## config.mk

```make
export PLATFORM = asap7
export DESIGN_NAME = nios_system_cam_pio_in
export DESIGN_NICKNAME = d
export VERILOG_FILES = /design/src/rtl/nios_system_cam_pio_in.sv
export SDC_FILE = /design/constraint.sdc
export NUM_CORES = 1
export LEC_CHECK = 0
export BUFFER_PORTS_ARGS = -buffer_cell BUFx2_ASAP7_75t_R
export CORE_MARGIN = 0.75
export CORE_UTILIZATION = 60
export CORNER = TC
export CTS_CLUSTER_SIZE = 40
export DETAILED_ROUTE_END_ITERATION = 12
export PLACE_DENSITY_LB_ADDON = 0.3
export SETUP_SLACK_MARGIN = 2.0
export SYNTH_ARGS = -nofsm -noshare
export SYNTH_HDL_FRONTEND = slang
export SYNTH_SLANG_ARGS = --single-unit
```

## constraint.sdc

```tcl
# times in ps, capacitances in fF
create_clock -name clk -period 290 [get_ports clk]
set_input_delay 58 -clock clk [delete_from_list [all_inputs] [get_ports clk]]
set_output_delay 58 -clock clk [all_outputs]
set_load 5 [all_outputs]
```

## src/rtl/nios_system_cam_pio_in.sv

```systemverilog
// Avalon-MM input port for camera status lines: synchronised live value,
// per-bit edge capture (W1C), maskable level interrupt and a snapshot register.
module nios_system_cam_pio_in #(
    parameter int WIDTH       = 15,
    parameter int SYNC_STAGES = 2,
    parameter int EDGE_TYPE   = 0
) (
    input  logic             clk,
    input  logic             reset,
    input  logic [1:0]       address,
    input  logic             chipselect,
    input  logic             write_n,
    input  logic [31:0]      writedata,
    input  logic [WIDTH-1:0] in_port,
    output logic [31:0]      readdata,
    output logic             irq
);

    localparam int              PW         = $clog2(SYNC_STAGES + 2);
    localparam logic [PW-1:0]   PRIME_LOAD = PW'(SYNC_STAGES + 1);

    logic [WIDTH-1:0] sync_p [SYNC_STAGES];
    logic [WIDTH-1:0] data;
    logic [WIDTH-1:0] prev;
    logic [WIDTH-1:0] irq_mask;
    logic [WIDTH-1:0] edge_cap;
    logic [WIDTH-1:0] snapshot;
    logic [WIDTH-1:0] evt;
    logic [WIDTH-1:0] clr;
    logic [PW-1:0]    prime_cnt;
    logic [31:0]      rd_next;
    logic             wr;
    logic             unused_wdata;

    function automatic logic [31:0] zext(input logic [WIDTH-1:0] v);
        return 32'(v);
    endfunction

    assign data         = sync_p[SYNC_STAGES-1];
    assign wr           = chipselect & ~write_n;
    assign unused_wdata = ^writedata;

    // Edge events are suppressed until the synchroniser and prev have settled
    // after reset, so lines held high through reset do not look like edges.
    always_comb begin
        evt = '0;
        case (EDGE_TYPE)
            0:       evt = data & ~prev;
            1:       evt = ~data & prev;
            default: evt = data ^ prev;
        endcase
        if (prime_cnt != '0) evt = '0;
    end

    always_comb begin
        clr = '0;
        if (wr && address == 2'd2) clr = writedata[WIDTH-1:0];
    end

    always_comb begin
        rd_next = '0;
        case (address)
            2'd0: rd_next = zext(data);
            2'd1: rd_next = zext(irq_mask);
            2'd2: rd_next = zext(edge_cap);
            2'd3: rd_next = zext(snapshot);
        endcase
    end

    always_ff @(posedge clk) begin
        if (reset) begin
            for (int i = 0; i < SYNC_STAGES; i++) sync_p[i] <= '0;
            prev      <= '0;
            irq_mask  <= '0;
            edge_cap  <= '0;
            snapshot  <= '0;
            prime_cnt <= PRIME_LOAD;
            readdata  <= '0;
            irq       <= 1'b0;
        end else begin
            sync_p[0] <= in_port;
            for (int i = 1; i < SYNC_STAGES; i++) sync_p[i] <= sync_p[i-1];
            prev <= data;
            if (prime_cnt != '0) prime_cnt <= prime_cnt - PW'(1);
            // A new event wins over a same-cycle clear.
            edge_cap <= (edge_cap & ~clr) | evt;
            if (wr && address == 2'd1) irq_mask <= writedata[WIDTH-1:0];
            if (wr && address == 2'd3) snapshot <= data;
            irq      <= |(edge_cap & irq_mask);
            readdata <= rd_next;
        end
    end

endmodule
```

==> metrics.txt, run 1 <==
setup TNS=0 ps; Hold WS=12.6 ps; Die ar.=143 um2; commonest non-fill, non-tap cell in the layout=DFFHQNx1; fin util=0.666; max cap viols=0; Arrival @ worst endpoint=172 ps; post-CTS sizing=0; Setup crit start kind=flip-flop; Synth Warn #=1; Placeable Area=107 um2; clock latency at the later pin of the worst-skew pair=73 ps; final net count=573; clk slew on worst S/H paths=50 ps; hold_buf cts=15; Top Ports=86; CP endpoint kind=output port; initial core utilization=0.612; register area share after synthesis=0.481; row count=38; Async S/R FF share, synth=0; Slew HR=0.448; FF-to-FF path depth=2; CTS tree=done; most frequent cells in the layout=108 x DFFHQNx1, 78 x INVx1, 75 x BUFx2; RSZ-0062 raised after global routing=false; H-tree depth=3; CTS sink cnt=108; Die H=11.9 um; DRT Pass-1 Iters=4; Reg2Reg Launch Point=prime_cnt[1]$_SDFFE_PP1P_; final WL=1150 um; required time of the critical path=232 ps; Port Buffers=51; Unique masters post-synth=29; final hold violations=0; post-CTS setup buffers=0; initial drt markers=173; largest net degree at the start of global routing=62; Internal=0.608 mW; Setup Skew=7.95 ps; Post-Syn Area per Cell=0.138 um2; critical path class=reg2out; Slew @ Worst Pin=177 ps; layout cell share with drive strength beyond 1=0.371; Post-DP HPWL=736 um; start point of the critical path=readdata[5]$_SDFF_PP0_; Avg WL per Cell=1.91 um; grt total ovfl=0; f_max=4.34 GHz; Mapped Cells=475; worst vdd ir=4750 uV; cell area after synthesis=65.4 um2; Total GRT Usage=0.103; synthesized flop and latch total=108; status=finished, final reports clean; Clk pwr share=0.314; biggest area consumer among synthesized cells=DFFHQNx1; Max Slew Vio Count=0; Psw=0.211 mW; n_diodes=0; sequential group share of total power=0.567; DRC errors left=0; Final period util=0.794; area grow syn2layout=8.82%; gp weighted congestion=0.585; vias per cell=7.13; largest cells by area after synthesis=DFFHQNx1 48%, OA211x2 8.0%, OR5x1 5.3%; Hold Crit Class=in2reg; CTS root buf=BUFx2; DRT antenna net count=0; global-route wire length before repair=1830 um; vias in the first global route=3979; ys flop type=DFFHQNx1; switching share of power=0.258; CTS max path bufs=2; CP Max Fanout=1; Hold Crit Depth=3; crit path time final=230 ps; post-synth top area share=0.481; TritonCTS buffer count=9; Die X=11.9 um; Hold Crit Start=in_port[4]; Static Leak=58.0 nW; DR vias=4288; Final setup viols=0; fillers=562; combinational cell fraction of total power=0.119; PD cells=11500 mW/mm2
[per-layer routing]
metal | global-route usage | vias to the layer above | share of wire | wire, um
M1 | - | 1716 | - | -
M2 | 0.228 | 2267 | 0.36 | 407
M3 | 0.212 | 262 | 0.51 | 585
M4 | 0.0265 | 43 | 0.10 | 118
M5 | 0.0343 | 0 | 0.030 | 34
M6 | 0 | 0 | 0 | 0
M7 | 0 | - | 0 | 0
[state kept, by name (all words and copies together), names as in the netlist]
signal     flops
sync_p        30
irq_mask      15
prev          15
irq            1
edge_cap      15
snapshot      15
readdata      15
prime_cnt      2
[path summary, 6_finish.rpt]
check,slack (ps),end
worst min-delay path,13,sync_p[0][4]$_SDFF_PP0_
worst min register to register,43,sync_p[0][26]$_SDFF_PP0_
worst max register to register,77,edge_cap[13]$_SDFF_PP0_
worst max-delay path,60,readdata[5]
[cells by family (layout without fill, tap and decap cells)]
| group | after synthesis | in the layout | synth area share |
|---|---|---|---|
| and+or+nand+nor | 125 | 125 | 0.188 |
| other | 1 | 17 | 0.000668 |
| buffers and inverters | 141 | 175 | 0.132 |
| AOI/OAI and AO/OA | 100 | 100 | 0.198 |
| DFF | 108 | 108 | 0.481 |
[critical path, stage by stage, from the launching register on]
cell and delay, ps:
DFFHQNx1 60, INVx1 12, BUFx2 28
[Yosys cell counts (2+ instances only)]
| library cell | instances |
|---|---|
| DFFHQNx1 | 108 |
| INVx1 | 78 |
| BUFx2 | 46 |
| OA211x2 | 45 |
| NAND2x1 | 30 |
| NOR2x1 | 30 |
| OR5x1 | 30 |
| AND2x2 | 15 |
| AND5x1 | 15 |
| AO33x2 | 15 |
| AOI211x1 | 15 |
| OA21x2 | 15 |
| BUFx3 | 6 |
| OA22x2 | 6 |
| BUFx4f | 3 |
| BUFx6f | 3 |
| AND3x1 | 2 |
| INVx2 | 2 |
[layout make-up]
cell class                      count  area [um2]  share of cell area
Clock buffer                       13        1.71              0.0240
Multi-Input combinational cell    225        25.3               0.355
Sequential cell                   108        31.5               0.442
Clock inverter                      3       0.248             0.00348
Tap cell                           76        2.22              0.0311
Timing Repair Buffer               77        5.83              0.0819
Tie cell                           17       0.744              0.0104
Inverter                           82        3.70              0.0520
[per-stage QoR]
stage | std cells | power, mW | instance area [um2] | setup WS [ps]
global route | 601 | 0.840 | 71.2 | 50.7
finish | 601 | 0.819 | 71.2 | 59.7
floorplan | 491 | 0.566 | 66.1 | 91.3
global placement | 570 | 0.577 | 68.2 | 50.6
detailed placement | 570 | 0.578 | 68.2 | 48.6
CTS | 601 | 0.821 | 71.2 | 58.8
[power by group through the flow]
stage                     clock network [mW]  logic [mW]  registers (mW)
after global routing                   0.272       0.102           0.466
after CTS                              0.259      0.0973           0.464
final                                  0.257      0.0977           0.464
after global placement                     0      0.0928           0.484
after floorplan                            0      0.0830           0.483
after detailed placement                   0      0.0938           0.485
Note: power is estimated with default switching activity, not from simulation.
==> run 2: changes to the inputs <==
--- a/config.mk
+++ b/config.mk
@@ -7,7 +7,7 @@
 export LEC_CHECK = 0
 export BUFFER_PORTS_ARGS = -buffer_cell BUFx2_ASAP7_75t_R
 export CORE_MARGIN = 0.75
-export CORE_UTILIZATION = 60
+export CORE_UTILIZATION = 51
 export CORNER = TC
 export CTS_CLUSTER_SIZE = 40
 export DETAILED_ROUTE_END_ITERATION = 12
==> constraint.sdc (replaced) <==
# times in ps, capacitances in fF
create_clock -name clk -period 190 [get_ports clk]
set_input_delay 38 -clock clk [delete_from_list [all_inputs] [get_ports clk]]
set_output_delay 38 -clock clk [all_outputs]
set_load 5 [all_outputs]
==> metrics.txt, run 2 (synthesized netlist as in run 1, its figures left out) <==
Post-DP HPWL=816 um; area grow syn2layout=13.9%; slowest cell on the critical path=DFFHQNx1; Total GRT Usage=0.0904; max reg flops=30; Design Area, Final=74.5 um2; CP max stage delay=53 ps; sequential group share of total power=0.573; placed cell area=70.8 um2; DRC errors left=0; Critical Path, Cell by Cell=INVx1, BUFx3; most frequent cells in the layout=108 x DFFHQNx1, 78 x INVx1, 63 x BUFx2; uppermost layer routed=M5; Slew @ Worst Pin=105 ps; Placeable Area=125 um2; Hold WS=5.03 ps; Worst Path Buf+Inv=2; Static Leak=62.6 nW; Avg WL per Cell=1.85 um; Setup Skew=5.00 ps; Slew HR=0.671; vias per cell=6.82; global-route wire length before repair=1920 um; M3 WL=552 um; Die ar.=165 um2; switching share of power=0.250; Die H=12.8 um; Top Ports=86; n_diodes=0; grt total ovfl=0; PD cells=16600 mW/mm2; final net count=602; failing checks=negative setup slack; H-tree depth=3; initial core utilization=0.524; fin worst setup slack=-1.38 ps; row count=41; gp weighted congestion=0.568; CTS sink cnt=108; DR vias=4339; combinational cell fraction of total power=0.136; clock latency at the later pin of the worst-skew pair=66 ps; Top reg by flops=sync_p; DRT antenna net count=0; Pwr Total=1.24 mW; largest net degree at the start of global routing=48; Port Buffers=51; Die X=12.8 um; commonest non-fill, non-tap cell in the layout=DFFHQNx1; worst vdd ir=8980 uV; Top Family by Delay on Critical Path=flip-flops; critical path class=reg2out; fillers=635; crit path time final=191 ps; vias in the first global route=4081; CTS tree=done; fin util=0.596; CTS root buf=BUFx4; Final period util=1.01; Max Slew Vio Count=0; TritonCTS buffer count=9; Arrival @ worst endpoint=153 ps; Hold Crit Class=in2reg; max cap viols=0; WL M2=478 um; M4 wire len=113 um; CTS max path bufs=2; initial drt markers=146; Psw=0.310 mW; final WL=1180 um; Setup crit start kind=flip-flop; Reg area=31.5 um2; required time of the critical path=152 ps; status=finished with violations; clk slew on worst S/H paths=30 ps; RSZ-0062 raised after global routing=true; layout cell share with drive strength beyond 1=0.404; CP endpoint kind=output port; Clk pwr share=0.291; CP Max Fanout=1; Final setup viols=2; area of the multi-input gates=25.3 um2; DRT Pass-1 Iters=4; final hold violations=0; f_max=5.23 GHz; Internal=0.930 mW
==> run 2: per-stage QoR <==
| step | setup TNS [ps] | setup WS (ps) | instances |
|---|---|---|---|
| 6_report | -1.54 | -1.38 | 636 |
| 3_3_place_gp | -284 | -11.3 | 596 |
| 4_1_cts | -24.2 | -4.20 | 627 |
| 5_1_grt | -136 | -12.4 | 636 |
| 2_1_floorplan | 0 | 11.3 | 491 |
| 3_5_place_dp | -309 | -12.2 | 596 |
==> run 2: power groups by stage <==
stage | clock, mW | sequential (mW) | combinational [mW]
CTS | 0.365 | 0.711 | 0.165
finish | 0.361 | 0.711 | 0.168
global route | 0.387 | 0.712 | 0.176
detailed placement | 0 | 0.739 | 0.157
floorplan | 0 | 0.737 | 0.127
global placement | 0 | 0.739 | 0.156
==> run 2: layout make-up <==
cell class,instances,area share
sequential,108,0.423
multi-input combinational,225,0.339
inverter,82,0.0497
timing repair buffer,106,0.123
tie,17,0.00998
tap,82,0.0321
clock buffer,16,0.0233
==> run 2: worst paths after layout <==
kind | to | cells past startpoint | slack [ps] | startpoint
max reg2reg | edge_cap[1]$_SDFF_PP0_ | 3 | 26 | prime_cnt[1]$_SDFFE_PP1P_
min reg2reg | sync_p[0][27]$_SDFF_PP0_ | 1 | 46 | sync_p[0][12]$_SDFF_PP0_
min | sync_p[0][9]$_SDFF_PP0_ | 3 | 5 | in_port[9]
max | irq | 2 | -1 | irq$_SDFF_PP0_
==> run 2: repair_timing <==
item / CTS / global route
pin swaps: 0 / 0
setup buffers: 0 / 0
hold buffers: 15 / 9
endpoints found under the setup margin: 16 / 16
hold endpoints to repair: 15 / 9
gates resized for setup: 16 / 0
==> run 2: worst reg2reg max path: cells and delay by family, from the launching register on <==
| kind | cells | stage delay [ps] |
|---|---|---|
| and+or+nand+nor | 1 | 33 |
| AOI/OAI and AO/OA | 1 | 33 |
| buffers and inverters | 1 | 28 |
| DFF | 1 | 58 |
==> run 2: layer usage <==
metal | track usage | up-vias
M1 | - | 1774
M2 | 0.211 | 2263
M3 | 0.178 | 263
M4 | 0.0230 | 39
M5 | 0.0304 | 0
M6 | 0 | 0
M7 | 0 | -
==> run 3: changes to the inputs <==
--- a/config.mk
+++ b/config.mk
@@ -11,8 +11,9 @@
 export CORNER = TC
 export CTS_CLUSTER_SIZE = 40
 export DETAILED_ROUTE_END_ITERATION = 12
-export PLACE_DENSITY_LB_ADDON = 0.3
+export PLACE_DENSITY = 0.84
 export SETUP_SLACK_MARGIN = 2.0
+export SKIP_LAST_GASP = 1
 export SYNTH_ARGS = -nofsm -noshare
 export SYNTH_HDL_FRONTEND = slang
 export SYNTH_SLANG_ARGS = --single-unit
==> metrics.txt, run 3 (synthesized netlist as in run 1, its figures left out) <==
TritonCTS buffer count=9; M4 wire len=129 um; Total GRT Usage=0.0910; max cap viols=0; PD cells=16700 mW/mm2; fin worst setup slack=-3.31 ps; final hold violations=0; layout cell share with drive strength beyond 1=0.413; Post-DP HPWL=809 um; Design Area, Final=75.5 um2; CTS max path bufs=2; RSZ-0062 raised after global routing=true; M3 WL=590 um; fillers=611; initial core utilization=0.524; H-tree depth=3; Port Buffers=51; Slew HR=0.729; Static Leak=63.5 nW; row count=41; DRT antenna net count=0; required time of the critical path=152 ps; grt total ovfl=0; GR Util M4=0.0339; Final period util=1.02; area of the multi-input gates=25.3 um2; Setup Skew=5.00 ps; global-route wire length before repair=1910 um; Slew @ Worst Pin=86.6 ps; Die H=12.8 um; placed cell area=71.0 um2; max reg flops=30; commonest non-fill, non-tap cell in the layout=DFFHQNx1; clk slew on worst S/H paths=30 ps; status=finished with violations; failing checks=negative setup slack; vias in the first global route=4215; Final setup viols=16; final WL=1170 um; Setup crit start kind=flip-flop; Hold Crit Class=in2reg; Max Slew Vio Count=0; critical path class=reg2out; initial drt markers=127; most frequent cells in the layout=108 x DFFHQNx1, 78 x INVx1, 65 x BUFx2; fin util=0.604; Top reg by flops=sync_p; f_max=5.17 GHz; CTS sink cnt=108; Arrival @ worst endpoint=155 ps; DR vias=4457; CP Max Fanout=1; M3 Resource Use GR=0.186; CP endpoint kind=output port; worst vdd ir=10600 uV; gp weighted congestion=0.598; DRC errors left=0; Reg area=31.5 um2; Placeable Area=125 um2; Most Crowded Layer GR=M2; CTS tree=done; vias per cell=6.92; CTS root buf=BUFx4; WL M2=418 um; DRT Pass-1 Iters=4; clock latency at the later pin of the worst-skew pair=68 ps; n_diodes=0; Die ar.=165 um2; Die X=12.8 um; largest net degree at the start of global routing=45; pre-CTS WS=-21.2 ps; post-CTS setup buffers=0; M2 usage in global routing=0.194; Avg WL per Cell=1.82 um; final net count=610; Top Ports=86; area grow syn2layout=15.3%; crit path time final=193 ps
## run 3: cell types whose count changed in the layout (fill, tap and decap cells not counted)
cell / previous run / this run
INVx3: 1 / 2
BUFx6f: 13 / 14
INVx5: 1 / 4
CKINVDCx5p33: 0 / 1
BUFx4f: 1 / 0
BUFx2: 63 / 65
BUFx3: 34 / 35
## run 3: final cells by class
class,count,area share
clock inverters,5,0.00927
flip-flops and latches,108,0.417
multi-input cells,225,0.335
tie cells,17,0.00985
clock buffers,11,0.0176
well taps,82,0.0317
repair buffers,114,0.130
inverters,82,0.0491
## run 3: timing repair
item,4_1_cts,5_1_grt
gates resized for setup,16,0
setup endpoints to repair,16,16
hold endpoints to repair,15,0
hold buffers,30,0
cloned,0,0
## run 3: path summary, 6_finish.rpt
check                                 start                       end  slack [ps]  cells after the start
setup / recovery     readdata[8]$_SDFF_PP0_               readdata[8]          -3                      2
hold reg to reg     sync_p[0][0]$_SDFF_PP0_  sync_p[0][15]$_SDFF_PP0_          43                      1
hold / removal                  in_port[13]  sync_p[0][13]$_SDFF_PP0_          17                      4
setup reg to reg  prime_cnt[1]$_SDFFE_PP1P_    edge_cap[5]$_SDFF_PP0_          27                      3
## run 3: through the flow
step                      setup TNS, ps  hold WS (ps)  instances  power (mW)
final                             -38.7          17.4        644        1.26
after global routing               -184          10.9        644        1.29
after CTS                         -78.0          15.8        644        1.26
after detailed placement           -466          49.0        598       0.897
after global placement             -382          48.9        598       0.895
after floorplan                       0          44.0        491       0.864
## run 3: worst max-delay path, stage by stage, from the launching register on
cell and delay, ps:
DFFHQNx1 53, INVx1 12, BUFx3 24
## run 3: routing by layer
| layer | vias to the layer above | share of wire |
|---|---|---|
| M7 | - | 0 |
| M6 | 0 | 0 |
| M5 | 0 | 0.031 |
| M4 | 45 | 0.11 |
| M3 | 332 | 0.50 |
| M2 | 2290 | 0.36 |
| M1 | 1790 | - |
## run 3: power by group
group / total (mW) / switching (mW) / internal [mW]
sequential: 0.710 / 0.0154 / 0.695
combinational: 0.172 / 0.0943 / 0.0779
clock: 0.375 / 0.229 / 0.146
total: 1.26 / 0.339 / 0.919
